===== src/rtl/flappy_pkg.sv =====
// Shared definitions for the scrolling-obstacle game blocks: controller state
// encoding, default geometry and a small modular index helper.
package flappy_pkg;

  typedef enum logic [1:0] {
    ST_INIT  = 2'd0,
    ST_COUNT = 2'd1,
    ST_STOP  = 2'd2
  } state_t;

  localparam int DEF_N_OBJ    = 5;
  localparam int DEF_XW       = 10;
  localparam int DEF_PIPE_W   = 61;
  localparam int DEF_INTERVAL = 142;
  localparam int DEF_SCREEN_W = 640;
  localparam int DEF_BIRD_X   = 230;
  localparam int DEF_SCORE_W  = 8;
  localparam int DEF_COIN_W   = 20;

  // (base + off) mod n, valid for base < n and off < n
  function automatic int wrap_idx(input int base, input int off, input int n);
    int s;
    s = base + off;
    if (s >= n) s = s - n;
    return s;
  endfunction

endpackage


===== src/rtl/scroll_track.sv =====
// One scrolling edge pair. Loads its start position, moves left by step,
// clamps the left edge at zero and respawns at the right side of the screen
// once the right edge would reach zero.
module scroll_track
  import flappy_pkg::*;
#(
  parameter int            XW     = DEF_XW,
  parameter logic [XW-1:0] INIT_L = '0,
  parameter logic [XW-1:0] INIT_R = '0,
  parameter logic [XW-1:0] RESP_L = '0,
  parameter logic [XW-1:0] RESP_R = '0
) (
  input  logic          clk,
  input  logic          reset_n,
  input  logic          load,
  input  logic          move,
  input  logic [1:0]    step,
  output logic [XW-1:0] left,
  output logic [XW-1:0] right
);

  logic [XW-1:0] step_x;

  assign step_x = {{(XW-2){1'b0}}, step};

  // edge pair register: load, then scroll with saturation and respawn
  always_ff @(posedge clk or negedge reset_n) begin
    if (!reset_n) begin
      left  <= INIT_L;
      right <= INIT_R;
    end else if (load) begin
      left  <= INIT_L;
      right <= INIT_R;
    end else if (move) begin
      if (right <= step_x) begin
        left  <= RESP_L;
        right <= RESP_R;
      end else begin
        left  <= (left < step_x) ? '0 : left - step_x;
        right <= right - step_x;
      end
    end
  end

endmodule


===== src/rtl/pipe_scroller.sv =====
// Obstacle scroller and pass counter for the side-scrolling game.
// Optional build macro PIPE_SCROLLER_COIN_EN adds a second set of tracks for
// coins plus a sync pulse when the current coin's right edge meets the bird.
//
// state    | meaning
// ---------+-----------------------------------------------------------
// ST_INIT  | reload start geometry every cycle, wait for start
// ST_COUNT | scroll on tick, count passes, leave on stop
// ST_STOP  | freeze everything, wait for ack to return to ST_INIT
module pipe_scroller
  import flappy_pkg::*;
#(
  parameter int N_OBJ    = DEF_N_OBJ,
  parameter int XW       = DEF_XW,
  parameter int PIPE_W   = DEF_PIPE_W,
  parameter int INTERVAL = DEF_INTERVAL,
  parameter int SCREEN_W = DEF_SCREEN_W,
  parameter int BIRD_X   = DEF_BIRD_X,
  parameter int SCORE_W  = DEF_SCORE_W
`ifdef PIPE_SCROLLER_COIN_EN
  ,
  parameter int COIN_W   = DEF_COIN_W
`endif
) (
  input  logic                  clk,
  input  logic                  reset_n,
  input  logic                  start,
  input  logic                  stop,
  input  logic                  ack,
  input  logic                  tick,
  input  logic [1:0]            step,
  output logic [N_OBJ*XW-1:0]   x_left,
  output logic [N_OBJ*XW-1:0]   x_right,
  output logic [2:0]            cur_idx,
  output logic [SCORE_W-1:0]    score,
  output logic                  pass_p,
  output logic                  q_initial,
  output logic                  q_count,
  output logic                  q_stop
`ifdef PIPE_SCROLLER_COIN_EN
  ,
  output logic [N_OBJ*XW-1:0]   coin_left,
  output logic [N_OBJ*XW-1:0]   coin_right,
  output logic                  coin_sync_p
`endif
);

  localparam logic [2:0]    CUR_INIT = 3'(2 % N_OBJ);
  localparam logic [XW-1:0] BIRD_XV  = XW'(BIRD_X);

  state_t               state_q, state_d;
  logic                 load, move, pass_c;
  logic [2:0]           cur_idx_q;
  logic [SCORE_W-1:0]   score_q;
  logic                 pass_q;
  logic [XW-1:0]        left_q  [N_OBJ];
  logic [XW-1:0]        right_q [N_OBJ];
  logic [XW-1:0]        cur_right;

  // state register
  always_ff @(posedge clk or negedge reset_n) begin
    if (!reset_n) state_q <= ST_INIT;
    else          state_q <= state_d;
  end

  // next state and per-cycle controls; stop blocks both movement and passes
  always_comb begin
    state_d = state_q;
    load    = 1'b0;
    move    = 1'b0;
    pass_c  = 1'b0;
    case (state_q)
      ST_INIT: begin
        load = 1'b1;
        if (start) state_d = ST_COUNT;
      end
      ST_COUNT: begin
        if (stop) begin
          state_d = ST_STOP;
        end else begin
          move   = tick;
          pass_c = (cur_right < BIRD_XV);
        end
      end
      ST_STOP: begin
        if (ack) state_d = ST_INIT;
      end
      default: state_d = ST_INIT;
    endcase
  end

  // right edge of the obstacle the bird is currently facing
  always_comb begin
    cur_right = '0;
    for (int i = 0; i < N_OBJ; i++) begin
      if (cur_idx_q == 3'(i)) cur_right = right_q[i];
    end
  end

  // current index, saturating score and the registered pass pulse
  always_ff @(posedge clk or negedge reset_n) begin
    if (!reset_n) begin
      cur_idx_q <= CUR_INIT;
      score_q   <= '0;
      pass_q    <= 1'b0;
    end else begin
      pass_q <= pass_c;
      if (load) begin
        cur_idx_q <= CUR_INIT;
        score_q   <= '0;
      end else if (pass_c) begin
        cur_idx_q <= (cur_idx_q == 3'(N_OBJ-1)) ? 3'd0 : cur_idx_q + 3'd1;
        if (score_q != {SCORE_W{1'b1}}) score_q <= score_q + SCORE_W'(1);
      end
    end
  end

  for (genvar g = 0; g < N_OBJ; g++) begin : g_pipe
    scroll_track #(
      .XW     (XW),
      .INIT_L (XW'(g*INTERVAL)),
      .INIT_R (XW'(g*INTERVAL + PIPE_W)),
      .RESP_L (XW'(SCREEN_W)),
      .RESP_R (XW'(SCREEN_W + PIPE_W))
    ) u_track (
      .clk     (clk),
      .reset_n (reset_n),
      .load    (load),
      .move    (move),
      .step    (step),
      .left    (left_q[g]),
      .right   (right_q[g])
    );
  end

  // rotate physical slots so output slot 0 is always the current obstacle
  always_comb begin
    x_left  = '0;
    x_right = '0;
    for (int k = 0; k < N_OBJ; k++) begin
      x_left [k*XW +: XW] = left_q [wrap_idx(int'(cur_idx_q), k, N_OBJ)];
      x_right[k*XW +: XW] = right_q[wrap_idx(int'(cur_idx_q), k, N_OBJ)];
    end
  end

  assign cur_idx   = cur_idx_q;
  assign score     = score_q;
  assign pass_p    = pass_q;
  assign q_initial = (state_q == ST_INIT);
  assign q_count   = (state_q == ST_COUNT);
  assign q_stop    = (state_q == ST_STOP);

`ifdef PIPE_SCROLLER_COIN_EN
  logic [XW-1:0] cleft_q  [N_OBJ];
  logic [XW-1:0] cright_q [N_OBJ];
  logic [XW-1:0] cur_cright;

  for (genvar g = 0; g < N_OBJ; g++) begin : g_coin
    scroll_track #(
      .XW     (XW),
      .INIT_L (XW'(g*INTERVAL)),
      .INIT_R (XW'(g*INTERVAL + COIN_W)),
      .RESP_L (XW'(SCREEN_W + PIPE_W - COIN_W)),
      .RESP_R (XW'(SCREEN_W + PIPE_W))
    ) u_track (
      .clk     (clk),
      .reset_n (reset_n),
      .load    (load),
      .move    (move),
      .step    (step),
      .left    (cleft_q[g]),
      .right   (cright_q[g])
    );
  end

  // coin outputs in the same rotated order, plus the current coin's right edge
  always_comb begin
    coin_left  = '0;
    coin_right = '0;
    cur_cright = '0;
    for (int k = 0; k < N_OBJ; k++) begin
      coin_left [k*XW +: XW] = cleft_q [wrap_idx(int'(cur_idx_q), k, N_OBJ)];
      coin_right[k*XW +: XW] = cright_q[wrap_idx(int'(cur_idx_q), k, N_OBJ)];
      if (cur_idx_q == 3'(k)) cur_cright = cright_q[k];
    end
  end

  assign coin_sync_p = (state_q == ST_COUNT) && (cur_cright == BIRD_XV);
`endif

endmodule


===== config.mk =====
export PLATFORM = asap7
export DESIGN_NAME = pipe_scroller
export DESIGN_NICKNAME = d
export VERILOG_FILES = /design/src/rtl/flappy_pkg.sv /design/src/rtl/scroll_track.sv /design/src/rtl/pipe_scroller.sv
export SDC_FILE = /design/constraint.sdc
export NUM_CORES = 1
export LEC_CHECK = 0
export BUFFER_PORTS_ARGS = -buffer_cell BUFx4_ASAP7_75t_R
export CORE_UTILIZATION = 30
export CORNER = TC
export CTS_BUF_LIST = BUFx4_ASAP7_75t_R
export CTS_CLUSTER_DIAMETER = 50
export DETAILED_ROUTE_END_ITERATION = 7
export MAX_ROUTING_LAYER = M5
export PLACE_DENSITY = 0.46
export SLEW_MARGIN = 15
export SYNTH_ARGS = -nofsm -noshare
export SYNTH_HDL_FRONTEND = slang
export SYNTH_SLANG_ARGS = --single-unit
export TNS_END_PERCENT = 30

===== constraint.sdc =====
# times in ps, capacitances in fF
create_clock -name clk -period 440 [get_ports clk]
set_input_delay 22 -clock clk [delete_from_list [all_inputs] [get_ports clk]]
set_output_delay 22 -clock clk [all_outputs]
set_load 1 [all_outputs]

# Word-level counts from Yosys, hierarchy flattened
# Index checks and enable logic that the tools add are counted.
dict set report totals {
  out_inout_bits 115
  ff_bits 114
  word_cells 168
  input_bits 8
  n_memories 0
  latchBits 0
  ramBits 0
  rom_bits 0
}
dict set report op_classes {
  reduce_logical 7
  order_cmp 21
  eq_ne 10
  muxes 90
  addsub 21
  multipliers 0
  div 0
  bitwise_logic 5
  n_shift 0
}
# op n
set op_table {}
lappend op_table {{$mux 10} 60}
lappend op_table {{$bmux 10 s3} 10}
lappend op_table {{$ge 32x4->1 const B} 5}
lappend op_table {{$mux 32} 5}
lappend op_table {{$not 32->32} 5}
lappend op_table {{$sub 10x2->10} 10}
lappend op_table {{$le 10x2->1} 5}
lappend op_table {{$lt 10x2->1} 5}
lappend op_table {{$mux 8} 3}
lappend op_table {{$sub 4x3->5 const B} 4}
lappend op_table {{$ge 4x3->1 const B} 4}
lappend op_table {{$lt 10x8->1 const B} 1}
lappend op_table {{$mux 3} 3}
lappend op_table {{$add 3x2->4 const B} 2}
lappend op_table {{$add 8x1->8 const B} 1}
lappend op_table {{$ne 8x8->1 const B} 1}
lappend op_table {{$eq 3x2->1 const B} 2}
lappend op_table {{$mux 2} 3}
lappend op_table {{$ne 2x2->1 const B} 3}
lappend op_table {{$pmux 2 s3} 1}
lappend op_table {{$reduce_bool 2->1} 3}
lappend op_table {{$mux 1} 5}
lappend op_table {{$add 3x1->4 const B} 1}
lappend op_table {{$add 3x3->4 const B} 1}
lappend op_table {{other kinds (11)} 11}

# Depth between registers and ports, before layout
# Gate-level depths: netlist of run 1.
dict set report depth {
  depth_word 11
  ltp_mapped 13
  depth_no_buf 10
}

# Hierarchy
# From an unflattened synthesis of run 1, not the netlist that was laid out.
dict set report hier_totals {
  hier_cells 1646
  area_unflattened_um2 188.680
}
# mod cells_per_inst n_inst seq_area_each_um2 area_each_um2
set modules_own_cells {}
lappend modules_own_cells {pipe_scroller 938 1 5.307 93.006}
lappend modules_own_cells {{scroll_track at g_pipe[1].u_track} 151 1 7.582 20.120}
lappend modules_own_cells {{scroll_track at g_pipe[2].u_track} 150 1 7.582 20.077}
lappend modules_own_cells {{scroll_track at g_pipe[4].u_track} 144 1 7.582 19.027}
lappend modules_own_cells {{scroll_track at g_pipe[3].u_track} 132 1 7.582 18.429}
lappend modules_own_cells {{scroll_track at g_pipe[0].u_track} 131 1 7.582 18.021}

# Worst setup path after synthesis of run 1
# Ideal clock, no wire load.
dict set report synth_timing {
  path_type {register -> register}
  start {register g_pipe[4].u_track.left[0]}
  end {register g_pipe[4].u_track.left[5]}
  path_slack_ps 53.6
  arrival_time_ps 377.7
  period_less_slack_ps 386.4
  n_path_buf 2
  path_stages_with_launch 13
  required_time_ps 431.3
  setup_time_ps 8.7
  path_cell_list {DFFASRHQNx1 > BUFx2 > AND2x2 > FAx1 > INVx1 > AND5x1 > AND2x2 > AND3x1 > AO221x1 > BUFx3 > NOR2x1 > AND3x1 > AO221x1}
}
dict set report synth_between {
  elab_chain_cells 5
  elab_cells_between_ends 6
  classes_between {add/sub: 1; order compare: 1; mux: 4}
}
# element line
set synth_lines {}
lappend synth_lines {{start, declared} scroll_track.sv:18} ;# output logic [XW-1:0] left,
lappend synth_lines {{start signal, assigned} scroll_track.sv:39} ;# left <= (left < step_x) ? '0 : left - step_x;
lappend synth_lines {{$sub 10x2->10 / $lt 10x2->1 (equally long branches)} scroll_track.sv:39}
lappend synth_lines {{$mux 10 *} scroll_track.sv:39}
lappend synth_lines {{$mux 10 *} scroll_track.sv:35} ;# if (right <= step_x) begin
lappend synth_lines {{$mux 10 *} scroll_track.sv:34} ;# end else if (move) begin
lappend synth_lines {{$mux 10 *} scroll_track.sv:31} ;# end else if (load) begin
# Mark *: on every way between the ends. The rest lies on a longest branch, timed or not. The select of a mux whose other input is x is not followed.
# A chain may end at the register's enable or synchronous reset.

# Worst setup path in the final report of run 1
dict set report layout_timing {
  start {register cur_idx_q[2], in the netlist cur_idx[2]}
  end {output port x_right[32]}
}
dict set report layout_between {
  elab_chain_cells 7
  elab_cells_between_ends 8
  classes_between {add/sub: 2; order compare: 1; mux: 4; bitwise: 1}
}
# element line
set layout_lines {}
lappend layout_lines {{start, declared} pipe_scroller.sv:53} ;# logic [2:0] cur_idx_q;
lappend layout_lines {{start signal, assigned} pipe_scroller.sv:112} ;# cur_idx_q <= (cur_idx_q == 3'(N_OBJ-1)) ? 3'd0 : cur_idx_q + 3'd1;
lappend layout_lines {{$add 3x2->4 *} flappy_pkg.sv:23} ;# s = base + off;
lappend layout_lines {{$sub 4x3->5 / $ge 4x3->1 (equally long branches)} flappy_pkg.sv:24} ;# if (s >= n) s = s - n;
lappend layout_lines {{$mux 32 *} flappy_pkg.sv:24}
lappend layout_lines {{$not 32->32 (implied by the code) *} pipe_scroller.sv:142} ;# x_right[k*XW +: XW] = right_q[wrap_idx(int'(cur_idx_q), k, N_OBJ)];
lappend layout_lines {{$bmux 10 s3 *} pipe_scroller.sv:142}
lappend layout_lines {{$mux 10 (implied by the code) * (2 in series)} pipe_scroller.sv:142}
lappend layout_lines {{end, declared} pipe_scroller.sv:33} ;# output logic [N_OBJ*XW-1:0] x_right,
# Marked as above.

==> results of run 1 <==
path summary, 6_finish.rpt:
path                            startpoint                         end  slack, ps  depth (start not counted)
worst min register to register    score[7]                    score[7]         59                          1
worst min-delay path               step[0]   g_pipe[3].u_track.left[0]         13                          4
max in group asynchronous          reset_n   g_pipe[1].u_track.left[3]        291                          5
worst max-delay path            cur_idx[2]                 x_right[32]         -6                         11
min in group asynchronous          reset_n  g_pipe[0].u_track.right[7]         23                          5
worst max register to register  cur_idx[2]                    score[6]         15                         10
power breakdown:
part / switching [uW] / internal, uW / leakage, uW
clock: 138 / 85.7 / 0.00338
combinational: 453 / 413 / 0.223
sequential: 68.9 / 289 / 0.0193
kinds of logic (layout without fill, tap and decap cells):
logic type	Yosys count	in the layout
AOI/OAI and AO/OA	617	617
xor gates and xnor gates	26	26
adders and majority gates	31	31
buffers and inverters	301	459
DFF	114	114
other	1	114
and+or+nand+nor	427	429
cells in the mapped netlist, drive strengths merged:
library cell	number	area share
BUF	187	0.079
AO221	52	0.042
OA21	94	0.053
OR5	2	0.0013
OAI21	57	0.037
OA33	2	0.0016
MAJ	22	0.016
AO222	6	0.0058
OA211	48	0.031
NAND2	71	0.035
AOI22	4	0.0032
NOR2	43	0.021
AOI21	53	0.034
TIEHI	1	0.00024
OR2	20	0.0096
AO32	19	0.012
AO22	13	0.0094
OA22	2	0.0016
AND2	108	0.052
FA	9	0.010
DFFASRHQN	114	0.24
OA222	43	0.041
AND5	6	0.0058
NOR3	2	0.0018
AND4	25	0.014
XOR2	11	0.0097
AO33	1	0.00080
AO21	189	0.091
NAND3	1	0.00088
OR3	65	0.031
AOI211	1	0.00096
OAI22	33	0.027
XNOR2	15	0.013
AND3	81	0.039
OR4	3	0.0017
INV	114	0.028
worst max-delay path, stage by stage, from the launching register on:
cell,delay (ps)
DFFASRHQNx1_ASAP7_75t_R,63
BUFx6f_ASAP7_75t_R,26
BUFx12f_ASAP7_75t_R,19
AND2x4_ASAP7_75t_R,20
AND2x4_ASAP7_75t_R,25
NOR2x2_ASAP7_75t_R,31
NAND2x1_ASAP7_75t_R,13
OA211x2_ASAP7_75t_R,39
OA21x2_ASAP7_75t_R,25
OA222x2_ASAP7_75t_R,33
AO21x1_ASAP7_75t_R,25
BUFx4f_ASAP7_75t_R,19
layout by cell type (no fill, tap or decap), types with 6 or more instances in the layout:
cell type	count
AND4x1_ASAP7_75t_R	25
AND3x1_ASAP7_75t_R	79
NAND2x2_ASAP7_75t_R	8
BUFx2_ASAP7_75t_R	15
BUFx3_ASAP7_75t_R	125
OA222x2_ASAP7_75t_R	43
BUFx4f_ASAP7_75t_R	22
AO32x1_ASAP7_75t_R	19
OAI22x1_ASAP7_75t_R	33
INVx1_ASAP7_75t_R	111
TIEHIx1_ASAP7_75t_R	114
BUFx6f_ASAP7_75t_R	28
AND2x2_ASAP7_75t_R	101
MAJx2_ASAP7_75t_R	22
OAI21x1_ASAP7_75t_R	57
NAND2x1_ASAP7_75t_R	64
OR3x1_ASAP7_75t_R	64
AO221x1_ASAP7_75t_R	50
OA21x2_ASAP7_75t_R	94
OA211x2_ASAP7_75t_R	48
XNOR2x2_ASAP7_75t_R	15
AO222x2_ASAP7_75t_R	6
OR2x2_ASAP7_75t_R	18
NOR2x1_ASAP7_75t_R	41
BUFx12f_ASAP7_75t_R	12
DFFASRHQNx1_ASAP7_75t_R	114
AND2x4_ASAP7_75t_R	6
XOR2x2_ASAP7_75t_R	11
AO22x1_ASAP7_75t_R	11
AOI21x1_ASAP7_75t_R	53
AO21x1_ASAP7_75t_R	185
FAx1_ASAP7_75t_R	9
BUFx4_ASAP7_75t_R	125
per-layer routing:
metal | track usage | wire (um) | vias to the layer above
M5 | 0.0239 | 178 | 0
M1 | - | - | 5918
M6 | - | 0 | 0
M7 | - | 0 | -
M3 | 0.232 | 3370 | 1397
M2 | 0.278 | 2710 | 9925
M4 | 0.0440 | 851 | 172
area by class of cell:
cell class,count,area share
Clock inverter,13,0.00501
Tap cell,180,0.0244
Multi-Input combinational cell,1103,0.558
Tie cell,114,0.0232
Timing Repair Buffer,314,0.157
Sequential cell,114,0.201
Inverter,114,0.0236
Clock buffer,18,0.00853
state kept, by name, summed over array words and instances, names as in the netlist:
signal,cells
pass_p,1
g_pipe.u_track.right,50
g_pipe.u_track.left,50
cur_idx,3
score,8
state_q,2
repair_timing:
action / CTS / global route
gates resized for setup: 91 / 37
endpoints found under the setup margin: 100 / 96
pin swaps: 36 / 20
hold buffers: 14 / 1
hold endpoints to repair: 36 / 1
setup buffers: 38 / 2
cloned: 8 / 2
per-stage QoR:
step	TNS (ps)	instances
after floorplan	0	1630
after global placement	0	1875
after detailed placement	0	1875
after CTS	-158	1965
after global routing	-929	1970
final	-36.9	1970
==> impl_results.html, run 1 <==
<table>
<tr><th>Metric</th><th>Value</th></tr>
<tr><th colspan="2">STA</th></tr>
<tr><td>Max-slew violation total from the final report</td><td>0</td></tr>
<tr><td>Finish-stage setup viols</td><td>11</td></tr>
<tr><td>Final cycle utilization of the critical path</td><td>1.01</td></tr>
<tr><td>Fin crit period</td><td>446 ps</td></tr>
<tr><td>RSZ-0062 raised after global routing</td><td>true</td></tr>
<tr><td>Slew @ Worst Pin</td><td>195 ps</td></tr>
<tr><td>Relative slew slack</td><td>0.391</td></tr>
<tr><td>Final setup skew</td><td>5.94 ps</td></tr>
<tr><td>Min Hold Slack</td><td>12.8 ps</td></tr>
<tr><td>Final hold violations</td><td>0</td></tr>
<tr><td>Final worst-path setup slack</td><td>-6.28 ps</td></tr>
<tr><td>Max Clk Rate</td><td>2240 MHz</td></tr>
<tr><th colspan="2">Routing</th></tr>
<tr><td>Number of vias in the routed layout</td><td>17400</td></tr>
<tr><td>Average wire length per cell after detail routing</td><td>3.61 um</td></tr>
<tr><td>Detailed-route DRC error count</td><td>0</td></tr>
<tr><td>Post-detailed-route count of antenna-violating nets</td><td>0</td></tr>
<tr><td>Wire length reported by the detailed router</td><td>7110 um</td></tr>
<tr><td>Number of iterations in the first detailed-routing pass</td><td>4</td></tr>
<tr><td>Initial drt markers</td><td>630</td></tr>
<tr><td>Routed vias/inst</td><td>8.84</td></tr>
<tr><th colspan="2">Synthesis</th></tr>
<tr><td>Share of synthesized cell area in and, or, nand and nor gates</td><td>0.214</td></tr>
<tr><td>Number of synthesized register bits</td><td>114</td></tr>
<tr><td>Post-synthesis xor/xnor area fraction</td><td>0.0230</td></tr>
<tr><td>Warnings, synthesis</td><td>1</td></tr>
<tr><td>Proportion of synthesized chip area in sequential cells</td><td>0.238</td></tr>
<tr><td>Netlist area before placement</td><td>181 um^2</td></tr>
<tr><td>Average footprint of a synthesized cell</td><td>0.120 um^2</td></tr>
<tr><td>Combinational family with the most area after synthesis</td><td>compound AO/OA/AOI/OAI gates</td></tr>
<tr><td>Library cells used by synthesis</td><td>49</td></tr>
<tr><td>Arithmetic-cell share of the synthesized area counting full adders, half adders and majority gates</td><td>0.0261</td></tr>
<tr><td>Compound-cell area share of the yosys netlist</td><td>0.391</td></tr>
<tr><td>Gate count of the mapped netlist</td><td>1517</td></tr>
<tr><th colspan="2">Placed design</th></tr>
<tr><td>Port bufs</td><td>122</td></tr>
<tr><td>Placer congestion estimate</td><td>0.693</td></tr>
<tr><td>Cell area after placement</td><td>202 um^2</td></tr>
<tr><td>Placement-stage worst setup slack</td><td>23.4 ps</td></tr>
<tr><td>HPWL reported at the end of detailed placement</td><td>5080 um</td></tr>
<tr><th colspan="2">Layout</th></tr>
<tr><td>Seq. cell area</td><td>43.2 um^2</td></tr>
<tr><td>Share of layout cells above drive strength 1</td><td>0.416</td></tr>
<tr><td>Synth-to-Final Area Change</td><td>18.7%</td></tr>
<tr><td>Final core utilization</td><td>0.361</td></tr>
<tr><td>Number of antenna repair diodes</td><td>0</td></tr>
<tr><td>Final Instance Area</td><td>215 um^2</td></tr>
<tr><td>Number of inserted filler cells in the final layout</td><td>3025</td></tr>
<tr><td>Multi-input combinational cell area</td><td>120 um^2</td></tr>
<tr><td>Final net count</td><td>1795</td></tr>
<tr><th colspan="2">Floorplan</th></tr>
<tr><td>Number of rows created at floorplan</td><td>90</td></tr>
<tr><td>Starting utilization of the core area</td><td>0.304</td></tr>
<tr><td>Core area</td><td>596 um^2</td></tr>
<tr><td>Count of pins on the block boundary</td><td>123</td></tr>
<tr><td>Total die area</td><td>707 um^2</td></tr>
<tr><td>Vertical die dimension</td><td>26.6 um</td></tr>
<tr><td>Die outline width</td><td>26.6 um</td></tr>
<tr><th colspan="2">Global routing</th></tr>
<tr><td>GRT Util Overall</td><td>0.154</td></tr>
<tr><td>Total overflow reported by the global router</td><td>0</td></tr>
<tr><td>Global-route wire length before repair</td><td>9930 um</td></tr>
<tr><td>Via count of the first global-routing pass</td><td>14900</td></tr>
<tr><td>Maximum number of pins on one net before global-route repair</td><td>39</td></tr>
<tr><th colspan="2">Run status</th></tr>
<tr><td>Status</td><td>finished, violations left</td></tr>
<tr><td>Failing checks</td><td>setup timing</td></tr>
<tr><th colspan="2">Worst setup path</th></tr>
<tr><td>Max FO, Critical Path</td><td>8</td></tr>
<tr><td>Critical path launch point type</td><td>flip-flop</td></tr>
<tr><td>Crit Path Category</td><td>reg2out</td></tr>
<tr><td>Critical path data arrival time</td><td>424 ps</td></tr>
<tr><td>Element type at the critical path end</td><td>output pin</td></tr>
<tr><td>Worst Path Required</td><td>418 ps</td></tr>
<tr><th colspan="2">Power and ir drop</th></tr>
<tr><td>Total power consumption of the routed design</td><td>1450 uW</td></tr>
<tr><td>IR drop worst, VDD</td><td>2630 uV</td></tr>
<tr><td>P per Cell Area</td><td>6730 nW/um^2</td></tr>
<tr><td>Static leakage</td><td>0.246 uW</td></tr>
<tr><th colspan="2">Flow run</th></tr>
<tr><td>Max Cap Viol</td><td>0</td></tr>
<tr><th colspan="2">Worst hold path</th></tr>
<tr><td>Hold Path Class</td><td>in2reg</td></tr>
<tr><th colspan="2">Clock tree</th></tr>
<tr><td>Cell at the root of the clock tree</td><td>BUFx4_ASAP7_75t_R</td></tr>
<tr><td>Depth of the CTS H-tree</td><td>4</td></tr>
<tr><td>Clock net sink count</td><td>114</td></tr>
<tr><td>TritonCTS clock tree</td><td>done</td></tr>
<tr><td>Number of buffers inserted during clock tree synthesis</td><td>17</td></tr>
<tr><td>Number of buffers between clock root and the deepest sink</td><td>2</td></tr>
<tr><td>Worst-path clk slew</td><td>24 ps</td></tr>
<tr><td>Insertion delay to the later sink of the worst-skew pair</td><td>83 ps</td></tr>
</table>
No activity file was read; power rests on OpenSTA's default activity.
==> run 2: changes to the inputs <==
--- a/config.mk
+++ b/config.mk
@@ -16,5 +16,7 @@
 export SLEW_MARGIN = 15
 export SYNTH_ARGS = -nofsm -noshare
 export SYNTH_HDL_FRONTEND = slang
+export SYNTH_HIERARCHICAL = 1
+export SYNTH_MINIMUM_KEEP_SIZE = 0
 export SYNTH_SLANG_ARGS = --single-unit
 export TNS_END_PERCENT = 30
==> run 2 against run 1 <==
The run still ends with setup timing unresolved. Critical endpoint is now score[1]. Global-route usage increased by 0.55 points. Synthesized area rose by 4.1%. Fmax grew 0.76%. Clock power about the same. Setup slack gained 3.4 ps. Clock skew down 0.24 ps. Sequential power down 15%. Combinational power is 18% lower. Worst hold slack better by 2.9 ps.
==> impl_results.html, run 2 <==
<table>
<tr><th>Metric</th><th>Value</th></tr>
<tr><th colspan="2">Placed design</th></tr>
<tr><td>Placer congestion estimate</td><td>0.650</td></tr>
<tr><td>Port bufs</td><td>122</td></tr>
<tr><td>HPWL reported at the end of detailed placement</td><td>5380 um</td></tr>
<tr><th colspan="2">Routing</th></tr>
<tr><td>Average wire length per cell after detail routing</td><td>3.61 um</td></tr>
<tr><td>Number of iterations in the first detailed-routing pass</td><td>4</td></tr>
<tr><td>Number of vias in the routed layout</td><td>18700</td></tr>
<tr><td>Wire length reported by the detailed router</td><td>7720 um</td></tr>
<tr><td>Initial drt markers</td><td>552</td></tr>
<tr><td>Post-detailed-route count of antenna-violating nets</td><td>0</td></tr>
<tr><td>Routed vias/inst</td><td>8.73</td></tr>
<tr><td>Detailed-route DRC error count</td><td>0</td></tr>
<tr><th colspan="2">Layout</th></tr>
<tr><td>Leading cell type in the layout, fill and taps excluded</td><td>AO21x1_ASAP7_75t_R</td></tr>
<tr><td>Share of layout cells above drive strength 1</td><td>0.438</td></tr>
<tr><td>Most frequent cells in the layout</td><td>348 x AO21x1_ASAP7_75t_R, 194 x OA21x2_ASAP7_75t_R, 155 x AND2x2_ASAP7_75t_R, 148 x INVx1_ASAP7_75t_R</td></tr>
<tr><td>Synth-to-Final Area Change</td><td>19.4%</td></tr>
<tr><td>Final core utilization</td><td>0.363</td></tr>
<tr><td>Seq. cell area</td><td>43.2 um^2</td></tr>
<tr><td>Number of inserted filler cells in the final layout</td><td>3129</td></tr>
<tr><td>Final net count</td><td>1961</td></tr>
<tr><td>Number of antenna repair diodes</td><td>0</td></tr>
<tr><td>Multi-input combinational cell area</td><td>130 um^2</td></tr>
<tr><th colspan="2">STA</th></tr>
<tr><td>Max Clk Rate</td><td>2260 MHz</td></tr>
<tr><td>Max-slew violation total from the final report</td><td>0</td></tr>
<tr><td>Relative slew slack</td><td>0.412</td></tr>
<tr><td>Final hold violations</td><td>0</td></tr>
<tr><td>RSZ-0062 raised after global routing</td><td>true</td></tr>
<tr><td>Min Hold Slack</td><td>15.7 ps</td></tr>
<tr><td>Finish-stage setup viols</td><td>2</td></tr>
<tr><td>Final cycle utilization of the critical path</td><td>1.01</td></tr>
<tr><td>Fin crit period</td><td>443 ps</td></tr>
<tr><td>Slew @ Worst Pin</td><td>188 ps</td></tr>
<tr><td>Final worst-path setup slack</td><td>-2.92 ps</td></tr>
<tr><td>Final setup skew</td><td>5.70 ps</td></tr>
<tr><th colspan="2">Power and ir drop</th></tr>
<tr><td>Sequential fraction of design power</td><td>0.246</td></tr>
<tr><td>Switching Share</td><td>0.457</td></tr>
<tr><td>Pint</td><td>669 uW</td></tr>
<tr><td>Static leakage</td><td>0.272 uW</td></tr>
<tr><td>Share of total power in combinational logic</td><td>0.574</td></tr>
<tr><td>P per Cell Area</td><td>5470 nW/um^2</td></tr>
<tr><td>Part of the total power dissipated in the clock network</td><td>0.180</td></tr>
<tr><td>Net switching power</td><td>564 uW</td></tr>
<tr><td>IR drop worst, VDD</td><td>2210 uV</td></tr>
<tr><th colspan="2">Run status</th></tr>
<tr><td>Status</td><td>finished, violations left</td></tr>
<tr><td>Failing checks</td><td>setup timing</td></tr>
<tr><th colspan="2">Synthesis</th></tr>
<tr><td>Portion of synthesized cell area occupied by the leading cell type</td><td>0.229</td></tr>
<tr><td>Fraction of registers with async set or reset after synthesis</td><td>1.00</td></tr>
<tr><td>Cell type contributing the most total cell area after synthesis</td><td>DFFASRHQNx1_ASAP7_75t_R</td></tr>
<tr><td>Netlist area before placement</td><td>189 um^2</td></tr>
<tr><td>Ys flop type</td><td>DFFASRHQNx1_ASAP7_75t_R</td></tr>
<tr><td>Number of synthesized register bits</td><td>114</td></tr>
<tr><td>Proportion of synthesized chip area in sequential cells</td><td>0.229</td></tr>
<tr><td>Largest cells by area after synthesis</td><td>DFFASRHQNx1_ASAP7_75t_R 23%, AO21x1_ASAP7_75t_R 16%, OA21x2_ASAP7_75t_R 10%, AND2x2_ASAP7_75t_R 7.9%, BUFx2_ASAP7_75t_R 4.3%</td></tr>
<tr><td>Most used standard cells in the synthesized netlist</td><td>352 x AO21x1_ASAP7_75t_R, 188 x OA21x2_ASAP7_75t_R, 170 x AND2x2_ASAP7_75t_R, 151 x INVx1_ASAP7_75t_R, 114 x DFFASRHQNx1_ASAP7_75t_R</td></tr>
<tr><td>Library cell with the highest instance count after synthesis</td><td>AO21x1_ASAP7_75t_R</td></tr>
<tr><td>Average footprint of a synthesized cell</td><td>0.115 um^2</td></tr>
<tr><td>Library cells used by synthesis</td><td>56</td></tr>
<tr><td>Warnings, synthesis</td><td>37</td></tr>
<tr><td>Gate count of the mapped netlist</td><td>1646</td></tr>
<tr><th colspan="2">Worst setup path</th></tr>
<tr><td>Critical path launch point type</td><td>flip-flop</td></tr>
<tr><td>Worst R2R End</td><td>score[1]</td></tr>
<tr><td>Crit Path Category</td><td>reg2reg</td></tr>
<tr><td>Slowest stage delay, CP</td><td>76 ps</td></tr>
<tr><td>Element type at the critical path end</td><td>flip-flop</td></tr>
<tr><td>Reg-to-reg critical path startpoint</td><td>cur_idx[1]</td></tr>
<tr><td>Depth of the most critical reg-to-reg path</td><td>10</td></tr>
<tr><td>Cells along the critical path</td><td>BUFx3, BUFx6f, BUFx4, OA211x2, AO221x1, OA211x2, AO21x2, BUFx6f, OR3x1, AOI21x1</td></tr>
<tr><td>Max FO, Critical Path</td><td>34</td></tr>
<tr><td>Slowest cell on the critical path</td><td>DFFASRHQNx1_ASAP7_75t_R</td></tr>
<tr><td>Worst Path Required</td><td>504 ps</td></tr>
<tr><td>R2R setup slack</td><td>-3 ps</td></tr>
<tr><td>Critical path data arrival time</td><td>507 ps</td></tr>
<tr><th colspan="2">Floorplan</th></tr>
<tr><td>Starting utilization of the core area</td><td>0.304</td></tr>
<tr><td>Core area</td><td>621 um^2</td></tr>
<tr><td>Number of rows created at floorplan</td><td>92</td></tr>
<tr><td>Vertical die dimension</td><td>27.1 um</td></tr>
<tr><td>Count of pins on the block boundary</td><td>123</td></tr>
<tr><td>Total die area</td><td>733 um^2</td></tr>
<tr><td>Die outline width</td><td>27.1 um</td></tr>
<tr><th colspan="2">Global routing</th></tr>
<tr><td>GRT Util Overall</td><td>0.160</td></tr>
<tr><td>Global-route wire length before repair</td><td>10600 um</td></tr>
<tr><td>Maximum number of pins on one net before global-route repair</td><td>43</td></tr>
<tr><td>Via count of the first global-routing pass</td><td>15600</td></tr>
<tr><td>Total overflow reported by the global router</td><td>0</td></tr>
<tr><th colspan="2">Worst hold path</th></tr>
<tr><td>Hold worst-path end</td><td>g_pipe[4].u_track/right[0]</td></tr>
<tr><td>Beginning of the worst hold path</td><td>step[0]</td></tr>
<tr><td>Hold Path Class</td><td>in2reg</td></tr>
<tr><td>Cell count of the worst hold path</td><td>4</td></tr>
<tr><th colspan="2">Clock tree</th></tr>
<tr><td>Number of buffers inserted during clock tree synthesis</td><td>17</td></tr>
<tr><td>TritonCTS clock tree</td><td>done</td></tr>
<tr><td>Cell at the root of the clock tree</td><td>BUFx4_ASAP7_75t_R</td></tr>
<tr><td>Insertion delay to the later sink of the worst-skew pair</td><td>85 ps</td></tr>
<tr><td>Depth of the CTS H-tree</td><td>4</td></tr>
<tr><td>Clock net sink count</td><td>114</td></tr>
<tr><td>Number of buffers between clock root and the deepest sink</td><td>2</td></tr>
<tr><td>Worst-path clk slew</td><td>25 ps</td></tr>
<tr><th colspan="2">Flow run</th></tr>
<tr><td>Max Cap Viol</td><td>0</td></tr>
</table>
run 2: cell count changes after synthesis, moves of 16 or more:
cell,before,now
OAI22x1_ASAP7_75t_R,33,7
OAI21x1_ASAP7_75t_R,57,25
NAND2x1_ASAP7_75t_R,70,38
INVx1_ASAP7_75t_R,111,151
NOR2x1_ASAP7_75t_R,42,25
AND2x2_ASAP7_75t_R,107,170
OR3x1_ASAP7_75t_R,65,36
MAJx2_ASAP7_75t_R,22,38
AO21x1_ASAP7_75t_R,187,352
AOI21x1_ASAP7_75t_R,53,24
OA222x2_ASAP7_75t_R,43,2
OA211x2_ASAP7_75t_R,48,19
BUFx2_ASAP7_75t_R,166,111
OA21x2_ASAP7_75t_R,94,188
run 2: metal layers:
layer	routed length (um)	up-vias	GRT usage
M7	0	-	-
M6	0	0	-
M5	203	0	0.0274
M4	915	177	0.0390
M3	3690	1541	0.242
M2	2910	10600	0.289
M1	-	6366	-
run 2: power by group through the flow:
stage | Combinational (uW) | Clock [uW] | Sequential (uW)
2_1_floorplan | 514 | 0 | 305
3_3_place_gp | 693 | 0 | 310
3_5_place_dp | 693 | 0 | 310
4_1_cts | 700 | 226 | 303
5_1_grt | 737 | 239 | 306
6_report | 707 | 222 | 304
run 2: per-stage QoR:
stage | setup WS, ps | cells | instance area, um^2 | TNS [ps] | total power [uW]
after detailed placement | 6.52 | 2026 | 210 | 0 | 1000
after floorplan | 64.6 | 1754 | 193 | 0 | 819
after CTS | -1.25 | 2119 | 221 | -3.27 | 1230
after global placement | 10.4 | 2026 | 210 | 0 | 1000
final | -2.92 | 2140 | 225 | -3.47 | 1230
after global routing | -7.59 | 2140 | 225 | -174 | 1280
run 2: kinds of logic (layout without fill, tap and decap cells):
| kind of cell | Yosys count | in the layout | synth area share |
|---|---|---|---|
| AND/OR/NAND/NOR | 443 | 444 | 0.219 |
| adder cells (fa/ha/maj) | 48 | 48 | 0.0372 |
| flip-flops | 114 | 114 | 0.229 |
| other | 6 | 114 | 0.00139 |
| buffers and inverters | 279 | 473 | 0.0903 |
| AO/OA/AOI/OAI | 727 | 734 | 0.398 |
| XOR/XNOR | 29 | 29 | 0.0250 |
run 2: worst max-delay path by stage:
stage,endpoint,slack (ps),start,cells past startpoint
4_1_cts,x_left[25],-1,cur_idx[1],10
3_5_place_dp,x_left[30],7,cur_idx[1],10
3_3_place_gp,x_right[39],10,cur_idx[1],10
6_report,score[1],-3,cur_idx[1],10
5_1_grt,x_right[24],-8,cur_idx[1],10
2_1_floorplan,score[1],65,g_pipe[0].u_track/right[1],11
run 2: area by class of cell:
type | count | share of cell area
clock inverter | 12 | 0.00369
timing repair buffer | 289 | 0.140
tie | 114 | 0.0221
tap | 184 | 0.0238
clock buffer | 20 | 0.00906
inverter | 152 | 0.0305
multi-input combinational | 1255 | 0.579
sequential | 114 | 0.192
run 2: worst max-delay path, delay by kind of cell, from the launching register on:
kind                   cells  cell delay, ps
flip-flops                 1              76
buffers and inverters      4             136
AO/OA/AOI/OAI              5             172
AND/OR/NAND/NOR            1              33
run 2: repair_timing:
| action | CTS | global route |
|---|---|---|
| setup endpoints to repair | 100 | 105 |
| gates resized for setup | 76 | 88 |
| gates cloned | 15 | 3 |
| hold buffers | 17 | 0 |
| endpoints found under the hold margin | 53 | 0 |
| setup buffers | 29 | 19 |
| pin swaps | 8 | 19 |
==> run 3: changes to the inputs <==
--- a/config.mk
+++ b/config.mk
@@ -19,4 +19,3 @@
 export SYNTH_HIERARCHICAL = 1
 export SYNTH_MINIMUM_KEEP_SIZE = 0
 export SYNTH_SLANG_ARGS = --single-unit
-export TNS_END_PERCENT = 30
==> run 3 against run 2 <==
The run now ends clean. Design area increased by 0.23%. Count of clock-buffer cells in the layout stayed put. Worst hold slack better by 0.066 ps. Via count is 0.57% higher. Final cell count barely moved. Sequential power about the same. Combinational power is essentially flat. Setup slack improved by 8.4 ps. Critical path depth is the same. Critical path type is now reg2out. Critical endpoint is now x_right[24].
==> impl_results.html, run 3 (synthesis gave the netlist of run 2 again) <==
<table>
<tr><th>Metric</th><th>Value</th></tr>
<tr><th colspan="2">Layout</th></tr>
<tr><td>Seq. cell area</td><td>43.2 um^2</td></tr>
<tr><td>Number of inserted filler cells in the final layout</td><td>3126</td></tr>
<tr><td>Share of layout cells above drive strength 1</td><td>0.439</td></tr>
<tr><td>Most frequent cells in the layout</td><td>344 x AO21x1_ASAP7_75t_R, 194 x OA21x2_ASAP7_75t_R, 155 x AND2x2_ASAP7_75t_R, 148 x INVx1_ASAP7_75t_R</td></tr>
<tr><td>Number of antenna repair diodes</td><td>0</td></tr>
<tr><td>Multi-input combinational cell area</td><td>131 um^2</td></tr>
<tr><td>Leading cell type in the layout, fill and taps excluded</td><td>AO21x1_ASAP7_75t_R</td></tr>
<tr><td>Synth-to-Final Area Change</td><td>19.7%</td></tr>
<tr><td>Final net count</td><td>1960</td></tr>
<tr><td>Final Instance Area</td><td>226 um^2</td></tr>
<tr><th colspan="2">Routing</th></tr>
<tr><td>Number of iterations in the first detailed-routing pass</td><td>4</td></tr>
<tr><td>Post-detailed-route count of antenna-violating nets</td><td>0</td></tr>
<tr><td>Routed vias/inst</td><td>8.79</td></tr>
<tr><td>Detailed-route DRC error count</td><td>0</td></tr>
<tr><td>Initial drt markers</td><td>509</td></tr>
<tr><td>Wire length reported by the detailed router</td><td>7740 um</td></tr>
<tr><td>Number of vias in the routed layout</td><td>18800</td></tr>
<tr><td>Average wire length per cell after detail routing</td><td>3.62 um</td></tr>
<tr><th colspan="2">Power and ir drop</th></tr>
<tr><td>Static leakage</td><td>0.274 uW</td></tr>
<tr><td>IR drop worst, VDD</td><td>2220 uV</td></tr>
<tr><td>P per Cell Area</td><td>5470 nW/um^2</td></tr>
<tr><th colspan="2">Global routing</th></tr>
<tr><td>Via count of the first global-routing pass</td><td>15700</td></tr>
<tr><td>GRT Util Overall</td><td>0.160</td></tr>
<tr><td>Total overflow reported by the global router</td><td>0</td></tr>
<tr><td>Maximum number of pins on one net before global-route repair</td><td>43</td></tr>
<tr><td>Global-route wire length before repair</td><td>10600 um</td></tr>
<tr><th colspan="2">Placed design</th></tr>
<tr><td>Placement-stage worst setup slack</td><td>6.52 ps</td></tr>
<tr><td>Port bufs</td><td>122</td></tr>
<tr><td>Placer congestion estimate</td><td>0.650</td></tr>
<tr><td>HPWL reported at the end of detailed placement</td><td>5380 um</td></tr>
<tr><td>Cell area after placement</td><td>210 um^2</td></tr>
<tr><th colspan="2">Worst setup path</th></tr>
<tr><td>Max FO, Critical Path</td><td>7</td></tr>
<tr><td>Count of buffering cells on the critical path with inverters included</td><td>5</td></tr>
<tr><td>Slowest stage delay, CP</td><td>75 ps</td></tr>
<tr><td>Cell mode on critical path</td><td>AO21x1_ASAP7_75t_R</td></tr>
<tr><td>Critical path data arrival time</td><td>413 ps</td></tr>
<tr><td>Critical path launch point type</td><td>flip-flop</td></tr>
<tr><td>CP delay by family, top</td><td>buffers and inverters</td></tr>
<tr><td>Worst Path Required</td><td>418 ps</td></tr>
<tr><td>Element type at the critical path end</td><td>output pin</td></tr>
<tr><td>Slowest cell on the critical path</td><td>DFFASRHQNx1_ASAP7_75t_R</td></tr>
<tr><td>Crit Path Category</td><td>reg2out</td></tr>
<tr><td>Cells along the critical path</td><td>BUFx3, BUFx6f, BUFx12f, AO21x2, BUFx4f, AND2x2, AO21x1, AO21x1, OA21x2, BUFx4</td></tr>
<tr><th colspan="2">Clock tree</th></tr>
<tr><td>Clock net sink count</td><td>114</td></tr>
<tr><td>Insertion delay to the later sink of the worst-skew pair</td><td>84 ps</td></tr>
<tr><td>Number of buffers inserted during clock tree synthesis</td><td>17</td></tr>
<tr><td>TritonCTS clock tree</td><td>done</td></tr>
<tr><td>Number of buffers between clock root and the deepest sink</td><td>2</td></tr>
<tr><td>Worst-path clk slew</td><td>26 ps</td></tr>
<tr><td>Depth of the CTS H-tree</td><td>4</td></tr>
<tr><td>Cell at the root of the clock tree</td><td>BUFx4_ASAP7_75t_R</td></tr>
<tr><th colspan="2">STA</th></tr>
<tr><td>Min Hold Slack</td><td>15.8 ps</td></tr>
<tr><td>Max Clk Rate</td><td>2300 MHz</td></tr>
<tr><td>Relative slew slack</td><td>0.406</td></tr>
<tr><td>Setup TNS</td><td>0 ps</td></tr>
<tr><td>Slew @ Worst Pin</td><td>190 ps</td></tr>
<tr><td>Final setup skew</td><td>5.80 ps</td></tr>
<tr><td>Final hold violations</td><td>0</td></tr>
<tr><td>Finish-stage setup viols</td><td>0</td></tr>
<tr><td>Max-slew violation total from the final report</td><td>0</td></tr>
<tr><td>Final worst-path setup slack</td><td>5.47 ps</td></tr>
<tr><td>Final cycle utilization of the critical path</td><td>0.988</td></tr>
<tr><td>Fin crit period</td><td>435 ps</td></tr>
<tr><td>RSZ-0062 raised after global routing</td><td>true</td></tr>
<tr><th colspan="2">Floorplan</th></tr>
<tr><td>Vertical die dimension</td><td>27.1 um</td></tr>
<tr><td>Die outline width</td><td>27.1 um</td></tr>
<tr><td>Starting utilization of the core area</td><td>0.304</td></tr>
<tr><td>Total die area</td><td>733 um^2</td></tr>
<tr><td>Number of rows created at floorplan</td><td>92</td></tr>
<tr><td>Core area</td><td>621 um^2</td></tr>
<tr><td>Count of pins on the block boundary</td><td>123</td></tr>
<tr><th colspan="2">Flow run</th></tr>
<tr><td>Max Cap Viol</td><td>0</td></tr>
<tr><th colspan="2">Run status</th></tr>
<tr><td>Status</td><td>complete, no violations</td></tr>
<tr><th colspan="2">Worst hold path</th></tr>
<tr><td>Hold Path Class</td><td>in2reg</td></tr>
</table>
-- run 3: cell types whose count changed in the layout (fill, tap and decap cells not counted), sizes merged --
cell | before | now
BUF | 309 | 308
-- run 3: where the power goes --
part           internal [uW]  switching [uW]
combinational            315             394
sequential               265            38.5
clock                   89.5             133
total                    670             566
-- run 3: metal layers --
metal,global-route usage,vias to the layer above,part of all wire,wire length (um)
M2,0.288,10700,0.38,2950
M3,0.243,1567,0.48,3700
M6,-,0,0,0
M4,0.0390,174,0.11,867
M5,0.0285,0,0.028,214
M1,-,6365,-,-
M7,-,-,0,0
-- run 3: worst reg2reg max path: stages, from the launching register on --
cell                     delay [ps]
DFFASRHQNx1_ASAP7_75t_R          75
BUFx3_ASAP7_75t_R                35
BUFx6f_ASAP7_75t_R               23
BUFx4f_ASAP7_75t_R               39
OA211x2_ASAP7_75t_R              55
AO221x1_ASAP7_75t_R              33
OA211x2_ASAP7_75t_R              36
AO21x2_ASAP7_75t_R               38
BUFx6f_ASAP7_75t_R               30
OR3x1_ASAP7_75t_R                33
AOI21x1_ASAP7_75t_R              13
-- run 3: stage by stage --
stage,utilization,total power (uW),cells
after floorplan,-,819,1754
after global placement,0.338,1000,2026
after detailed placement,0.338,1000,2026
after CTS,0.356,1230,2122
after global routing,0.364,1280,2139
final,0.364,1240,2139
-- run 3: final cells by class --
type | instances | share of cell area
inverters | 152 | 0.0304
multi-input cells | 1255 | 0.578
flip-flops and latches | 114 | 0.191
repair buffers | 288 | 0.141
tie cells | 114 | 0.0221
clock buffers | 20 | 0.00904
well taps | 184 | 0.0238
clock inverters | 12 | 0.00368
-- run 3: path summary, 6_finish.rpt --
path | endpoint | from | slack [ps] | cells past startpoint
max in group asynchronous | score[3] | reset_n | 300 | 6
max | x_right[24] | cur_idx[1] | 5 | 10
max reg2reg | score[1] | cur_idx[1] | 8 | 10
min | g_pipe[4].u_track/right[0] | step[0] | 16 | 4
min in group asynchronous | g_pipe[4].u_track/left[9] | reset_n | 18 | 5
min reg2reg | g_pipe[1].u_track/left[6] | g_pipe[1].u_track/left[6] | 62 | 1
-- run 3: timing repair --
item / in CTS / in global routing
pin swaps: 8 / 17
hold endpoints to repair: 53 / 0
hold buffers: 17 / 0
setup endpoints to repair: 100 / 102
gates resized for setup: 76 / 109
setup buffers: 31 / 15
gates cloned: 16 / 3
